===== src/rtl/axi_pkg.sv =====
// Shared AXI definitions: per-channel payload widths for sizing buffers, plus a
// constant-foldable clog2 helper used for parameter arithmetic.
package axi_pkg;

  localparam int unsigned AXI_ID_W   = 4;
  localparam int unsigned AXI_ADDR_W = 32;
  localparam int unsigned AXI_DATA_W = 64;
  localparam int unsigned AXI_STRB_W = AXI_DATA_W / 8;

  // id + addr + len + size + burst + lock + cache + prot + qos
  localparam int unsigned AW_PAYLOAD_W = AXI_ID_W + AXI_ADDR_W + 8 + 3 + 2 + 1 + 4 + 3 + 4;
  localparam int unsigned AR_PAYLOAD_W = AW_PAYLOAD_W;
  localparam int unsigned W_PAYLOAD_W  = AXI_DATA_W + AXI_STRB_W + 1;
  localparam int unsigned R_PAYLOAD_W  = AXI_ID_W + AXI_DATA_W + 2 + 1;
  localparam int unsigned B_PAYLOAD_W  = AXI_ID_W + 2;

  function automatic int unsigned clog2(input int unsigned value);
    int unsigned result;
    result = 0;
    for (int i = 0; i < 32; i++) begin
      if ((32'd1 << i) < value) result = i + 1;
    end
    return result;
  endfunction

endpackage


===== src/rtl/fifo_mem.sv =====
// DEPTH x DATA_W storage: synchronous write, asynchronous read. Kept separate so
// a RAM macro with the same port shape can replace it.
module fifo_mem #(
  parameter int unsigned DATA_W = 8,
  parameter int unsigned DEPTH  = 16,
  parameter int unsigned ADDR_W = 4
) (
  input  logic              clk,
  input  logic              we_i,
  input  logic [ADDR_W-1:0] waddr_i,
  input  logic [DATA_W-1:0] wdata_i,
  input  logic [ADDR_W-1:0] raddr_i,
  output logic [DATA_W-1:0] rdata_o
);

  logic [DATA_W-1:0] mem_q [DEPTH];

  // NOTE: storage has no reset; the pointers alone define which entries are valid.
  always_ff @(posedge clk) begin
    if (we_i) mem_q[waddr_i] <= wdata_i;
  end

  assign rdata_o = mem_q[raddr_i];

endmodule


===== src/rtl/axi_sync_fifo.sv =====
// Single-clock first-word-fall-through FIFO for AXI channel payloads, with
// occupancy, almost-full/empty flags, synchronous flush and a high-water mark.
module axi_sync_fifo
  import axi_pkg::*;
#(
  parameter int unsigned DATA_W   = 101,
  parameter int unsigned DEPTH    = 16,
  parameter int unsigned AF_LEVEL = DEPTH - 2,
  parameter int unsigned AE_LEVEL = 2,
  localparam int unsigned ADDR_W  = clog2(DEPTH),
  localparam int unsigned CNT_W   = ADDR_W + 1
) (
  input  logic              clk,
  input  logic              rst_n,
  input  logic              i_flush,
  input  logic              s_valid,
  output logic              s_ready,
  input  logic [DATA_W-1:0] s_data,
  output logic              m_valid,
  input  logic              m_ready,
  output logic [DATA_W-1:0] m_data,
  output logic [CNT_W-1:0]  o_count,
  output logic              o_full,
  output logic              o_empty,
  output logic              o_almost_full,
  output logic              o_almost_empty,
  output logic [CNT_W-1:0]  o_hwm
);

  if ((DEPTH < 2) || ((DEPTH & (DEPTH - 1)) != 0)) begin : g_bad_depth
    $error("axi_sync_fifo: DEPTH must be a power of 2 and at least 2");
  end
  if (AF_LEVEL > DEPTH) begin : g_bad_af
    $error("axi_sync_fifo: AF_LEVEL must not exceed DEPTH");
  end

  // Pointers carry one extra wrap bit so all DEPTH entries are usable.
  typedef logic [ADDR_W:0] ptr_t;
  localparam ptr_t             PTR_ONE = ptr_t'(1);
  localparam logic [CNT_W-1:0] AF_LVL  = CNT_W'(AF_LEVEL);
  localparam logic [CNT_W-1:0] AE_LVL  = CNT_W'(AE_LEVEL);

  ptr_t             wr_ptr_q, wr_ptr_d;
  ptr_t             rd_ptr_q, rd_ptr_d;
  logic [CNT_W-1:0] hwm_q, hwm_d;
  logic [CNT_W-1:0] cnt_next;
  logic             full, empty, push, pop;

  assign full  = (wr_ptr_q[ADDR_W-1:0] == rd_ptr_q[ADDR_W-1:0]) &&
                 (wr_ptr_q[ADDR_W] != rd_ptr_q[ADDR_W]);
  assign empty = (wr_ptr_q == rd_ptr_q);

  // Ready/valid come only from registered pointers, never from s_valid/m_ready.
  assign s_ready = !full;
  assign m_valid = !empty;
  assign push    = s_valid && s_ready;
  assign pop     = m_valid && m_ready;

  // NOTE: every always_comb output gets a default first, so no path can infer a latch.
  always_comb begin
    wr_ptr_d = wr_ptr_q;
    rd_ptr_d = rd_ptr_q;
    hwm_d    = hwm_q;
    cnt_next = '0;
    if (i_flush) begin
      wr_ptr_d = '0;
      rd_ptr_d = '0;
      hwm_d    = '0;
    end else begin
      if (push) wr_ptr_d = wr_ptr_q + PTR_ONE;
      if (pop)  rd_ptr_d = rd_ptr_q + PTR_ONE;
      cnt_next = wr_ptr_d - rd_ptr_d;
      if (cnt_next > hwm_q) hwm_d = cnt_next;
    end
  end

  // NOTE: sequential state uses non-blocking assignments so all registers update together.
  always_ff @(posedge clk or negedge rst_n) begin
    if (!rst_n) begin
      wr_ptr_q <= '0;
      rd_ptr_q <= '0;
      hwm_q    <= '0;
    end else begin
      wr_ptr_q <= wr_ptr_d;
      rd_ptr_q <= rd_ptr_d;
      hwm_q    <= hwm_d;
    end
  end

  fifo_mem #(
    .DATA_W (DATA_W),
    .DEPTH  (DEPTH),
    .ADDR_W (ADDR_W)
  ) u_mem (
    .clk     (clk),
    .we_i    (push && !i_flush),
    .waddr_i (wr_ptr_q[ADDR_W-1:0]),
    .wdata_i (s_data),
    .raddr_i (rd_ptr_q[ADDR_W-1:0]),
    .rdata_o (m_data)
  );

  assign o_count        = wr_ptr_q - rd_ptr_q;
  assign o_full         = full;
  assign o_empty        = empty;
  assign o_almost_full  = (o_count >= AF_LVL);
  assign o_almost_empty = (o_count <= AE_LVL);
  assign o_hwm          = hwm_q;

endmodule


===== config.mk =====
export PLATFORM = asap7
export DESIGN_NAME = axi_sync_fifo
export DESIGN_NICKNAME = d
export VERILOG_FILES = /design/src/rtl/axi_pkg.sv /design/src/rtl/fifo_mem.sv /design/src/rtl/axi_sync_fifo.sv
export SDC_FILE = /design/constraint.sdc
export NUM_CORES = 1
export LEC_CHECK = 0
export ABC_AREA = 1
export BUFFER_PORTS_ARGS = -buffer_cell BUFx3_ASAP7_75t_R
export CAP_MARGIN = 20
export CORE_MARGIN = 1.2
export CORE_UTILIZATION = 35
export CORNER = BC
export CTS_BUF_LIST = BUFx4_ASAP7_75t_R
export CTS_CLUSTER_SIZE = 8
export DETAILED_ROUTE_END_ITERATION = 8
export GPL_TIMING_DRIVEN = 0
export PLACE_DENSITY = 0.56
export SYNTH_ARGS = -nofsm -noshare
export SYNTH_HDL_FRONTEND = slang
export SYNTH_SLANG_ARGS = --single-unit
export TNS_END_PERCENT = 50

===== constraint.sdc =====
# times in ps, capacitances in fF
create_clock -name clk -period 481 [get_ports clk]
set_input_delay 24.05 -clock clk [delete_from_list [all_inputs] [get_ports clk]]
set_output_delay 24.05 -clock clk [all_outputs]
set_load 0.5 [all_outputs]

### Word-level counts from Yosys, hierarchy flattened

Memories as Yosys holds them, arrays and structs flattened.
Cells that the tools add are included.

* output and inout port bits: 117
* input bits: 106
* register bits after elaboration: 15
* memories: 1
* RAM bits: 1616

* eq/ne operators: 3
* reductions and logical operators: 8
* mux-type cells: 10
* magnitude comparators: 3
* add/subtract/negate cells: 4

Memory list
* u_mem.mem_q: depth 16, width 101, read ports 1, clocked after Yosys merged registers in 0, wr ports 1, RTL line fifo_mem.sv:16 `logic [DATA_W-1:0] mem_q [DEPTH];`

Operator list (number)
* 5-bit 2-to-1 mux: 8
* 5-bit by 1-bit adder with 5-bit output, second input constant: 2
* 5-bit subtractor: 2
* 5-bit equality test: 1
* 5-bit by 4-bit greater-or-equal comparator with 1-bit output, second input constant: 1
* 5-bit greater-than comparator: 1
* 5-bit by 2-bit <= comparator with 1-bit output, second input constant: 1
* 4-bit equality test: 1
* 1-bit logical AND: 4
* 1-bit logical NOT: 3
* 1-bit 2-to-1 mux: 2
* 2-bit nonzero test: 1
* 1-bit != test: 1

### Logic depth before layout (Yosys ltp)

Gate-level depths: netlist of run 1.

* word-level depth: 10
* mapped depth: 19

### Cells and area by module

Synthesis of run 1 repeated with hierarchy kept, for this count alone.

* cells, all modules: 8858
* area total of the unflattened synthesis: 1167.289 um2

By module, submodules not included
* fifo_mem: cells an instance 8661, instances 1, area an instance 1143.480 um2
* axi_sync_fifo: cells an instance 197, instances 1, area an instance 23.809 um2

### Least setup slack after synthesis of run 1

No wires, ideal clock.

* kind: flip-flop to flip-flop
* start: reg wr_ptr_q[1]
* end: reg hwm_q[0], in the netlist o_hwm[0]
* slack: 87.9 ps
* path buffers: 1
* stages on the path, launching flop included: 20
* arrival: 378.1 ps
* path through: DFFASRHQNx1 > BUFx3 > XOR2x2 > NOR2x1 > NAND2x2 > OAI21x1 > XOR2x2 > NAND2x1 > INVx1 > FAx1 > INVx1 > AO21x1 > INVx1 > AOI21x1 > OAI21x1 > AOI21x1 > NOR2x1 > AOI21x1 > NAND2x1 > NAND2x1

* word-level cells in the longest chain between the ends: 9

RTL lines
* from (decl): RTL line axi_sync_fifo.sv:43 `ptr_t wr_ptr_q, wr_ptr_d;`
* from (signal assigned): RTL line axi_sync_fifo.sv:84 `wr_ptr_q <= wr_ptr_d;`
* parallel branches: the longest is 6 deep, another holds 5-bit by 1-bit adder with 5-bit output
* 5-bit subtractor (*): RTL line axi_sync_fifo.sv:72 `cnt_next = wr_ptr_d - rd_ptr_d;`
* 5-bit greater-than comparator or 5-bit 2-to-1 mux (tied branches): RTL line axi_sync_fifo.sv:73 `if (cnt_next > hwm_q) hwm_d = cnt_next;`
* 2-bit nonzero test (no line) or 5-bit 2-to-1 mux (tied branches)
* to (signal assigned): RTL line axi_sync_fifo.sv:86 `hwm_q <= hwm_d;`
* to (decl): RTL line axi_sync_fifo.sv:45 `logic [CNT_W-1:0] hwm_q, hwm_d;`

Every way passes the cells marked *. The select of a mux whose other input is x is not followed.
A chain may end at the register's enable or synchronous reset.

### Worst setup path after layout of run 1

* start: reg rd_ptr_q[0]
* end: out m_data[93]

* word-level cells in the longest chain between the ends: 1

RTL lines
* from (decl): RTL line axi_sync_fifo.sv:44 `ptr_t rd_ptr_q, rd_ptr_d;`
* from (signal assigned): RTL line axi_sync_fifo.sv:85 `rd_ptr_q <= rd_ptr_d;`
* memory 16 x 101 bit
* to (decl): RTL line axi_sync_fifo.sv:21 `output logic [DATA_W-1:0] m_data,`

No other way between the ends.

==> results of run 1 <==
[layer usage]
layer	vias to the layer above	wire (um)
M6	0	38
M3	6153	18000
M1	30800	-
M2	49200	14700
M4	793	4340
M5	8	1050
M7	-	0
[cells by family after synthesis]
kind of cell    share of synthesized area
compound gates                      0.342
simple gates                        0.151
flops                               0.447
buf+inv                            0.0561
xor+xnor                          0.00391
fa+ha+maj                        0.000765
other cells                     0.0000410
[area by class of cell]
class                   count  area share
clock buffers             468      0.0391
inverters                  37     0.00140
well taps                 611      0.0146
multi-input cells        5743       0.433
clock inverters            23     0.00112
plain buffers             794      0.0475
repair buffers           1167      0.0723
tie cells                  15    0.000537
flip-flops and latches   1631       0.390
[worst max-delay path by stage]
stage / endpoint / slack (ps) / cells after the start
after floorplan: o_hwm[0]$_DFFE_PN0P_ / 88 / 19
after global placement: o_almost_full / 55 / 12
after detailed placement: o_hwm[1]$_DFFE_PN0P_ / 55 / 19
after CTS: o_almost_empty / 2 / 12
after global routing: o_almost_empty / 2 / 11
final: m_data[93] / 23 / 10
[Yosys cell counts]
library cell	n
DFFHQNx1	1616
OAI21x1	21
NOR2x1	37
AO21x1	2224
AOI21x1	19
XOR2x2	18
OR4x1	1
AND4x1	1
INVx1	34
FAx1	4
NAND3x1	2
TIEHIx1	1
OA21x2	1618
BUFx2	793
BUFx3	3
INVx2	3
DFFASRHQNx1	15
BUFx6f	1
NOR2x2	2
AND2x2	8
AND3x1	5
NAND2x2	4
NAND2x1	1771
XNOR2x2	8
[timing repair]
item | CTS | global route
hold buffers | 940 | 0
setup buffers | 1 | 4
gates cloned | 0 | 0
resized for setup | 7 | 1
setup endpoints to repair | 107 | 16
endpoints found under the hold margin | 1646 | 0
pin swaps | 1 | 1
[stage by stage]
step	instance area [sq um]	instances	hold WS [ps]	power, W
3_3_place_gp	1100	9056	27.9	0.0129
3_5_place_dp	1100	9056	27.9	0.0129
2_1_floorplan	1070	8223	7.15	0.0117
6_report	1220	10500	17.0	0.0173
5_1_grt	1220	10500	6.96	0.0177
4_1_cts	1220	10500	0.344	0.0172
[tightest hold or removal path: cells and delay by family]
family          cells  cell delay (ps)
buf+inv             7               95
compound gates      1               19
[sequential cells by signal, indices dropped and copies added, names as in the netlist]
register,flops
wr_ptr_q,5
rd_ptr_q,5
o_hwm,5
u_mem.mem_q,1616
[report_power, final]
part	internal, W	switching, W	total, W
Sequential	0.00673	0.000649	0.00738
Clock	0.00230	0.00196	0.00426
Combinational	0.00307	0.00256	0.00563
==> summary.md, run 1 <==
Counting cells, the worst reg-to-reg path comes to 19. The kind of cell with the highest combined delay on the critical path is buffers and inverters. The area growth from synthesis to layout is 14.6%. STA puts the critical path data required time at 457 ps.

The end of the worst register-to-register path was o_hwm[0]$_DFFE_PN0P_. The total wire length after detailed routing is 38,100 um. Global routing finished with a remaining overflow of 0.

M4 track utilization from global routing: 0.0402. The total number of vias was 87,000. On the critical path, the stage with the largest delay is an instance of BUFx2. The area occupied by registers is 477 sq um, and the share of layout cells above drive strength 1 is 0.416.

The area enclosed by the die boundary was 3320 sq um. Final count of hold timing violations: 0. The tools report the setup TNS as 0 ps. Highest-utilization routing layer at the global route stage: M2. The net count of the finished layout is 9,800.

Actual transition at the worst max-transition pin: 138 ps. For this design the ratio of total power to cell area is 14,100 nW/um^2. The worst hold path was traced through 8 stages. The synthesized netlist occupies a cell area of 1070 sq um. The number of synthesized register bits came out at 1,631. Global routing usage on M3: 0.265.

Setup repair after global routing left no endpoint under its margin. Width of the die: 57.6 um. The final-report max-slew violation count was 0. Leaving out fill and tap cells, the most frequent cell in the layout is AO21x1. The run finished with clean final reports. In this run the standard cell core region covers 3020 sq um. Count of buffers inserted at the top-level ports: 222. The total track usage is 0.132, and the area used by multi-input combinational logic is 530 sq um. The number of distinct standard cells referenced by the synthesized netlist is 24, and the cell leakage power is 833 nW.

Traced cell by cell, the critical path runs through BUFx3 -> INVx1 -> BUFx2 -> BUFx2 -> BUFx2 -> AO21x1 -> AO21x1 -> AO21x1 -> NAND2x1 -> BUFx3. The run gives 0.405 as the post-layout utilization of the core. For the setup-violating endpoint count in the final report, the log shows 0. The root buffer cell chosen for the clock tree is BUFx4. The worst setup path is captured at a primary output.

The I/O pin count came out at 223. For hold timing, the worst endpoint is u_mem.mem_q[15][98]$_DFFE_PP_. The fill cell total of the finished layout is 15,100, and the worst slew margin relative to its limit is 0.569. At the later pin of the worst-skew pair, clock insertion delay measures 112 ps. No sink is reached through more buffers than the 4 on the longest clock path. The worst hold path begins at s_data[98]. In the post-synthesis netlist, the biggest area contributors are DFFHQNx1 44%, AO21x1 18%, OA21x2 15%. After layout, the minimum clock period comes to 458 ps. Along the worst path, the maximum fanout reaches 10. For the number of warnings printed during yosys synthesis, the log shows 1.

Once detail routing completed, the nets flagged for antenna violations numbered 0. TritonCTS built the clock tree. The cell taking the most area after synthesis was DFFHQNx1.

The sequential area share after synthesis came out at 0.447. Routability-driven placement finished with a final weighted congestion of 0.596. Dividing the detail-routed via count by the number of cells gives 8.29. The height of the die works out to 57.6 um. The tools report the count of antenna diodes in the layout as 0. The number of global-route vias before repair is 75,600.

The largest single stage delay on the critical path is 49 ps. Data arrival time at the worst-slack endpoint: 434 ps. Across the run, the number of max-cap violations was 0. The maximum vdd ir drop is 3.72 mV, and the routed wire length per instance is 3.63 um. The setup path with the least slack is of type flop to primary output. Entering global routing, the biggest net connects 20 pins.

Clock-pin slew was measured on the worst setup and hold paths at 14 ps. For this run, the detailed router's first-pass iteration total came to 4. For this run, design rule violations remaining after detail routing come to 0. In the layout the commonest cells are 2,224 x AO21x1, 1,771 x NAND2x1, 1,727 x BUFx2. Clock tree synthesis inserted a total of 301 buffers.

Synthesis produced 8,209 cells. The tools report the initial core utilization as 0.353. The tools report the initial DRC count as 1,324. The worst-case setup margin in the final layout came out at 23.0 ps. The worst setup path is launched from a flop. In this run the core area contains 203 standard-cell rows. For this design, the sink count on the clock tree is 1,631. Based on the critical path, the design can be clocked at up to 2180 MHz. The number of H-tree levels is 5. The critical path starts at rd_ptr_q[0]$_DFF_PN0_.

A synthesized cell averages 0.130 sq um. The min-delay analysis places its worst path in the category primary input to flop. The reg-to-reg startpoint is rd_ptr_q[1]$_DFF_PN0_. Prior to clock tree synthesis, the placed netlist has a worst setup slack of 54.7 ps. Portion of synthesized cell area occupied by the leading cell type: 0.442. The worst-case register-to-register setup slack was 44 ps; the first-pass GRT wire length was 51,900 um. The wire-length estimate of the detail-placed layout is 24,900 um. The post-route fraction of the period consumed by the critical path was 0.952; the worst clock skew on the final layout was 9.43 ps. M2 capacity usage during global routing: 0.309. Buffer and inverter count on the worst path: 6.
(Power assumes the default switching activity.)
==> run 2, diff against run 1 <==
--- a/config.mk
+++ b/config.mk
@@ -8,6 +8,7 @@
 export ABC_AREA = 1
 export BUFFER_PORTS_ARGS = -buffer_cell BUFx3_ASAP7_75t_R
 export CAP_MARGIN = 20
+export CORE_ASPECT_RATIO = 1.2
 export CORE_MARGIN = 1.2
 export CORE_UTILIZATION = 35
 export CORNER = BC
==> run 2 against run 1 <==
Effect of this change: register-to-register slack got worse by 12 ps; worst hold slack lost 1.6 ps; clock power fell by 5%; combinational power barely moved; worst setup slack better by 2.0 ps; non-clock buffer count down 15; clock-buffer cell count decreased by 43; flip-flop and latch count unchanged; first-iteration DRC count is 4.6% higher; largest cell class unchanged.
==> summary.md, run 2 (synthesized netlist as in run 1, its figures left out) <==
The root buffer cell chosen for the clock tree is BUFx4. The critical path's largest stage delay came out at 47 ps (-2 ps). For the timing-limited maximum frequency, the log shows 2190 MHz (+0.45%). The maximum buffer depth of the clock tree is 4 (unchanged), and the worst slew margin relative to its limit is 0.578 (+0.00842).

Number of iterations in the first detailed-routing pass: 4 (unchanged). The actual transition at the worst max-transition pin works out to 135 ps (-2.70 ps). The I/O pin count is 223 (unchanged). Relative to the synthesized area, the layout overhead comes to 14.3%.

The height of the die was 62.9 um (+9.1%). The run finished with clean final reports. The count of antenna diodes in the layout was 0 (unchanged).

The cell leakage power was 829 nW (-0.53%). The maximum vdd ir drop was 3.16 mV (-15%). The power density over the cells works out to 14,000 nW/um^2 (-0.91%). Ranked by flip-flop count, first place goes to u_mem.mem_q. The run gives 0.596 (+0.12%) as the routability congestion estimate from global placement.

The number of flip-flops in the largest register works out to 1,616 (unchanged). For the total clock buffers created by CTS, the log shows 298 (-1.0%). The routed wire length per instance works out to 3.66 um (+0.84%). First-pass GRT wire length: 52,300 um (+0.79%).

The number of nets in the layout is 9,782 (-0.18%), and the number of max-cap violations is 0 (unchanged). The logs give 1,631 (unchanged) for the number of sinks driven by the clock tree and 8.45 ps (-0.989 ps) for the worst clock skew on the final layout. The share of layout cells above drive strength 1 is 0.414 (-0.00269). The setup slack at placement is 46.5 ps (-8.17 ps).

Number of placement rows: 223 (+9.9%). The area enclosed by the die boundary was 3320 sq um (about the same). Traced cell by cell, the critical path runs through BUFx3 -> BUFx2 -> BUFx2 -> BUFx2 -> BUFx2 -> AO21x1 -> AO21x1 -> AO21x1 -> NAND2x1 -> BUFx3. TritonCTS built the clock tree. The final-report max-slew violation count is 0 (unchanged).

In the layout the commonest cells are 2,224 x AO21x1, 1,771 x NAND2x1, 1,715 x BUFx2. The width of the die was 52.8 um (-8.3%); the area of the placeable core was 3030 sq um (+0.28%). The final count of hold timing violations came out at 0 (unchanged). The fill cell total of the finished layout was 15,300 (+1.7%); the initial DRC count was 1,385 (+4.6%).

The area used by multi-input combinational logic is 530 sq um (unchanged). The cell depth of the worst hold path was 8 (unchanged); the total number of vias was 86,800 (-0.20%). The number of global-route vias before repair was 75,500 (-0.21%).

The pin count of the biggest net entering global routing was 20 (unchanged); the largest driver fanout on the critical path was 10 (unchanged). The standard cell with the maximum stage delay on the critical path was BUFx2. The tools report the count of unresolved DRC violations after routing as 0 (unchanged).

The routed via count divided by cell count works out to 8.26 (-0.32%). The critical path's most frequent cell was BUFx2. The run gives 112 ps (about the same) as the clock insertion delay at the later pin of the skew report.

The worst setup path is captured at a primary output. The type of the worst setup path is flop to primary output. The setup TNS is 0 ps (unchanged), and the endpoint required time on the critical path is 457 ps (about the same). Setup repair after global routing left no endpoint under its margin. The path with the worst hold slack has its endpoint at u_mem.mem_q[11][77]$_DFFE_PP_. The total global routing overflow is 0 (unchanged), and the worst reg2reg path depth is 20 (+1).

The clock slew seen by the registers of the worst setup and hold paths is 14 ps (about the same). The logs give 0 (unchanged) for the remaining antenna violation count after routing and 38,400 um (+0.97%) for the total wire length after detailed routing. For the setup-violating endpoint count in the final report, the log shows 0 (unchanged). Detailed placement HPWL: 25,400 um (+1.7%). The tools report the area occupied by registers as 477 sq um (unchanged). The initial core utilization was 0.352 (-0.000973).

The type of the tightest min-delay check was primary input to flop. The launch instance of the worst min-delay path was s_data[77]. The number of H-tree levels is 5 (unchanged). The tools report the kind of start point of the critical path as a flop. The tools report the reg-to-reg startpoint as rd_ptr_q[2]$_DFF_PN0_. Leaving out fill and tap cells, the most frequent cell in the layout is AO21x1. The data arrival time at the worst-slack endpoint was 432 ps (-2 ps).

The post-route fraction of the period consumed by the critical path works out to 0.948 (-0.00426). The count of buffers inserted at the top-level ports is 222 (unchanged). For the worst-case setup margin in the final layout, the log shows 25.1 ps (+2.05 ps).

The run gives 32 ps (-12 ps) as the worst-case register-to-register setup slack. In this run the critical register-to-register path is captured at o_hwm[2]$_DFFE_PN0P_. For the total track usage, the log shows 0.133 (+0.00173). The final critical delay including setup and external delays is 456 ps (-2.05 ps).
run 2: cell types whose count changed in the layout (fill, tap and decap cells not counted), moves of 2 or more:
cell,delta
INVx3,+2
BUFx2,-12
INVx2,+11
BUFx4f,+2
BUFx4,-43
BUFx3,-4
run 2: final cells by class:
cell class	count	area share
multi-input cells	5743	0.435
flip-flops and latches	1631	0.391
repair buffers	1151	0.0715
plain buffers	795	0.0477
clock buffers	425	0.0356
well taps	671	0.0160
clock inverters	34	0.00166
inverters	37	0.00140
tie cells	15	0.000538
run 2: report_power, final:
| part | switching (W) | internal, W | total [W] |
|---|---|---|---|
| registers | 0.000651 | 0.00673 | 0.00738 |
| logic | 0.00256 | 0.00308 | 0.00563 |
| clock network | 0.00196 | 0.00210 | 0.00406 |
| total | 0.00517 | 0.0119 | 0.0171 |
run 2: metrics by stage:
step | hold slack [ps] | cells | total power, W | area, sq um | utilization
2_1_floorplan | 7.15 | 8223 | 0.0117 | 1070 | -
3_3_place_gp | 27.6 | 9116 | 0.0129 | 1110 | 0.365
3_5_place_dp | 27.6 | 9116 | 0.0129 | 1110 | 0.365
4_1_cts | 0.0515 | 10500 | 0.0170 | 1220 | 0.402
5_1_grt | 2.57 | 10500 | 0.0175 | 1220 | 0.402
6_report | 15.4 | 10500 | 0.0171 | 1220 | 0.402
run 2: how the worst max path moves through the flow:
| stage | end | slack [ps] | start | cells after the start |
|---|---|---|---|---|
| after floorplan | o_hwm[0]$_DFFE_PN0P_ | 88 | wr_ptr_q[1]$_DFF_PN0_ | 19 |
| after global placement | o_hwm[0]$_DFFE_PN0P_ | 50 | rd_ptr_q[2]$_DFF_PN0_ | 19 |
| after detailed placement | o_hwm[1]$_DFFE_PN0P_ | 47 | rd_ptr_q[2]$_DFF_PN0_ | 19 |
| after CTS | o_almost_empty | 0.3 | rd_ptr_q[1]$_DFF_PN0_ | 12 |
| after global routing | o_almost_full | 0.9 | rd_ptr_q[0]$_DFF_PN0_ | 12 |
| final | m_data[20] | 25 | rd_ptr_q[0]$_DFF_PN0_ | 10 |
run 2: critical path, delay by kind of cell (launching register included):
kind                   cells  cell delay [ps]
buffers and inverters      6              192
AOI/OAI and AO/OA          3               57
DFF                        1               39
and+or+nand+nor            1               14
run 2: metal layers:
layer	track usage	share of wire	vias to the layer above	wire, um
M6	0	0.00013	2	5
M2	0.300	0.37	49600	14300
M3	0.288	0.50	5748	19400
M1	-	-	30700	-
M4	0.0366	0.10	676	3940
M5	0.0200	0.022	8	832
M7	0.000330	0.00029	-	11
run 2: what timing repair did:
action / in CTS / in global routing
setup buffers: 1 / 1
hold endpoints to repair: 1646 / 0
pin swaps: 1 / 1
resized for setup: 4 / 6
setup endpoints to repair: 99 / 7
hold buffers: 927 / 0
==> run 3, diff against run 2 <==
--- a/config.mk
+++ b/config.mk
@@ -6,7 +6,6 @@
 export NUM_CORES = 1
 export LEC_CHECK = 0
 export ABC_AREA = 1
-export BUFFER_PORTS_ARGS = -buffer_cell BUFx3_ASAP7_75t_R
 export CAP_MARGIN = 20
 export CORE_ASPECT_RATIO = 1.2
 export CORE_MARGIN = 1.2
@@ -15,8 +14,9 @@
 export CTS_BUF_LIST = BUFx4_ASAP7_75t_R
 export CTS_CLUSTER_SIZE = 8
 export DETAILED_ROUTE_END_ITERATION = 8
+export DONT_BUFFER_PORTS = 1
 export GPL_TIMING_DRIVEN = 0
-export PLACE_DENSITY = 0.56
+export PLACE_DENSITY = 0.55
 export SYNTH_ARGS = -nofsm -noshare
 export SYNTH_HDL_FRONTEND = slang
 export SYNTH_SLANG_ARGS = --single-unit
==> constraint.sdc (replaced) <==
# times in ps, capacitances in fF
create_clock -name clk -period 540 [get_ports clk]
set_input_delay 27 -clock clk [delete_from_list [all_inputs] [get_ports clk]]
set_output_delay 27 -clock clk [all_outputs]
set_load 0.5 [all_outputs]
==> run 3 against run 2 <==
Effect of this change: clock power shrank 8.9%; critical path depth up 2; sequential share of layout area grew 0.10 points; core utilization fell by 0.10 points; global-route usage grew 0.064 points; non-clock buffer count shrank 15; combinational power is 14% lower; cell area shrank 0.25%; die area is the same; final cell count is essentially flat; register-to-register slack better by 44 ps; wire length is 0.54% higher.
==> summary.md, run 3 (synthesized netlist as in run 1, its figures left out) <==
The tools report the count of unresolved DRC violations after routing as 0 (unchanged). The power density over the cells came out at 12,400 nW/um^2 (-11%). The run gives 3030 sq um (unchanged) as the area of the placeable core. The number of iterations in the first detailed-routing pass is 4 (unchanged), and the final critical delay including setup and external delays is 498 ps.

The largest driver fanout on the critical path is 10 (unchanged). The tightest min-delay check is of the primary input to flop type. The tools report the total number of vias as 86,600 (-0.17%). The initial DRC count was 1,478 (+6.7%); the clock insertion delay at the later pin of the skew report was 113 ps (about the same). Setup repair after global routing left no endpoint under its margin. The I/O pin count is 223 (unchanged), and the count of antenna diodes in the layout is 0 (unchanged).

The tools report the count of placed standard cells including taps as 8,894 (-2.4%). TritonCTS built the clock tree. The actual transition at the worst max-transition pin is 140 ps (+4.88 ps).

The tools report the detailed placement HPWL as 25,400 um (+0.21%). The logs give 2.89 mV (-8.6%) for the maximum vdd ir drop and 5 (unchanged) for the number of H-tree levels. The tools report the initial core utilization as 0.352 (unchanged). The tools report the overall power of the completed layout as 0.0151 W (-12%). The register with the most flip-flops in the final layout is u_mem.mem_q. Total clock buffers created by CTS: 296 (-0.67%).

The worst setup path is captured at a primary output. The run gives 0 (unchanged) as the remaining antenna violation count after routing. The data arrival time at the worst-slack endpoint was 471 ps (+39 ps); the setup TNS was 0 ps (unchanged). The type of the worst setup path was flop to primary output. The maximum buffer depth of the clock tree is 4 (unchanged). The run gives 0.592 (-0.69%) as the routability congestion estimate from global placement. Routed wire length per instance: 3.68 um (+0.61%). The timing-limited maximum frequency came out at 2010 MHz. For the worst clock skew on the final layout, the log shows 8.26 ps (-0.183 ps). The routed via count divided by cell count was 8.26 (-0.10%); the height of the die was 62.9 um (unchanged). The width of the die was 52.8 um (unchanged). The clock slew seen by the registers of the worst setup and hold paths came out at 14 ps (about the same). The worst setup path is launched from a flop. The pin count of the biggest net entering global routing was 16 (-20%). The flow ran to the end, and the final reports show no timing, DRC or antenna violations.

The final-report max-slew violation count was 0 (unchanged); the first-pass GRT wire length was 52,400 um (+0.12%). The area growth from synthesis to layout is 14.0%. The tree is rooted in a BUFx4. The total track usage came out at 0.134 (+0.000635). The total global routing overflow was 0 (unchanged). The number of placement rows was 223 (unchanged); the post-route fraction of the period consumed by the critical path was 0.923. In the layout the commonest cells are 2,224 x AO21x1, 1,926 x BUFx2, 1,771 x NAND2x1.

The total wire length after detailed routing came out at 38,600 um (+0.54%). The count of buffers inserted at the top-level ports was 0 (-100%). The number of flip-flops in the largest register is 1,616 (unchanged), and the cell leakage power is 827 nW (-0.17%).

The setup-violating endpoint count in the final report is 0 (unchanged), and the final-layout worst hold slack is 15.5 ps (+0.101 ps). The endpoint required time on the critical path was 513 ps (+56 ps). For the number of sinks driven by the clock tree, the log shows 1,631 (unchanged). The number of max-cap violations was 0 (unchanged). Number of global-route vias before repair: 75,400 (-0.030%).

For the final count of hold timing violations, the log shows 0 (unchanged). The number of nets in the layout is 9,765 (-0.17%). The commonest non-fill, non-tap cell in the layout is AO21x1.

The share of layout cells above drive strength 1 is 0.413 (-0.000520), and the area enclosed by the die boundary is 3320 sq um (unchanged). The worst slew margin relative to its limit is 0.563 (-0.0153), and the final instance count without filler cells is 10,500 (-0.067%).
run 3: changes by cell type in the layout (fill, tap and decap cells not counted), sizes merged:
cell  before   now
INV       71    59
BUF     2371  2376
run 3: metrics by stage:
step                      area, sq um  setup slack [ps]  utilization
final                            1220              41.6        0.401
after detailed placement         1090               104        0.359
after global placement           1090               105        0.359
after CTS                        1220              5.24        0.401
after global routing             1220              6.41        0.401
after floorplan                  1070               147            -
run 3: layout make-up:
cell class | count | area [sq um]
Tie cell | 15 | 0.656
Multi-Input combinational cell | 5743 | 530
Buffer | 797 | 58.2
Fill cell | 15300 | 1810
Inverter | 37 | 1.68
Timing Repair Buffer | 1134 | 82.7
Clock buffer | 445 | 45.4
Clock inverter | 22 | 1.36
Sequential cell | 1631 | 477
Tap cell | 671 | 19.6
run 3: path summary, 6_finish.rpt:
kind,from,endpoint,slack [ps],depth (start not counted)
hold reg to reg,u_mem.mem_q[7][68]$_DFFE_PP_,u_mem.mem_q[7][68]$_DFFE_PP_,45,2
hold / removal,s_data[77],u_mem.mem_q[11][77]$_DFFE_PP_,15,8
min in group asynchronous,rst_n,o_hwm[3]$_DFFE_PN0P_,24,10
max in group asynchronous,rst_n,wr_ptr_q[4]$_DFF_PN0_,498,10
setup reg to reg,rd_ptr_q[2]$_DFF_PN0_,o_hwm[3]$_DFFE_PN0P_,75,21
setup / recovery,rd_ptr_q[1]$_DFF_PN0_,o_almost_empty,42,12
run 3: worst max-delay path, cell delays in order, from the launching register on:
cell and delay [ps]:
DFFASRHQNx1 39, BUFx2 22, BUFx2 30, INVx2 30, BUFx2 39, BUFx2 40
FAx1 24, FAx1 21, INVx1 14, FAx1 20, XNOR2x2 32, INVx1 7
AND4x1 20
run 3: metal layers:
metal	vias to the layer above	share of wire	routed length [um]	global-route usage
M1	30700	-	-	-
M2	49500	0.37	14200	0.297
M3	5636	0.50	19500	0.289
M4	770	0.10	3940	0.0385
M5	8	0.026	1010	0.0239
M6	2	0.00054	21	0
M7	-	0.000026	1	0
run 3: repair_timing:
item,CTS,global route
setup buffers,1,0
pin swaps,1,0
hold buffers,1133,0
hold endpoints to repair,1646,0
endpoints found under the setup margin,2,2
resized for setup,0,1
run 3: where the power goes:
part | internal, W | leakage (nW) | total, W | switching [W]
logic | 0.00258 | 578 | 0.00482 | 0.00224
clock network | 0.00195 | 34.7 | 0.00370 | 0.00175
registers | 0.00600 | 214 | 0.00658 | 0.000580
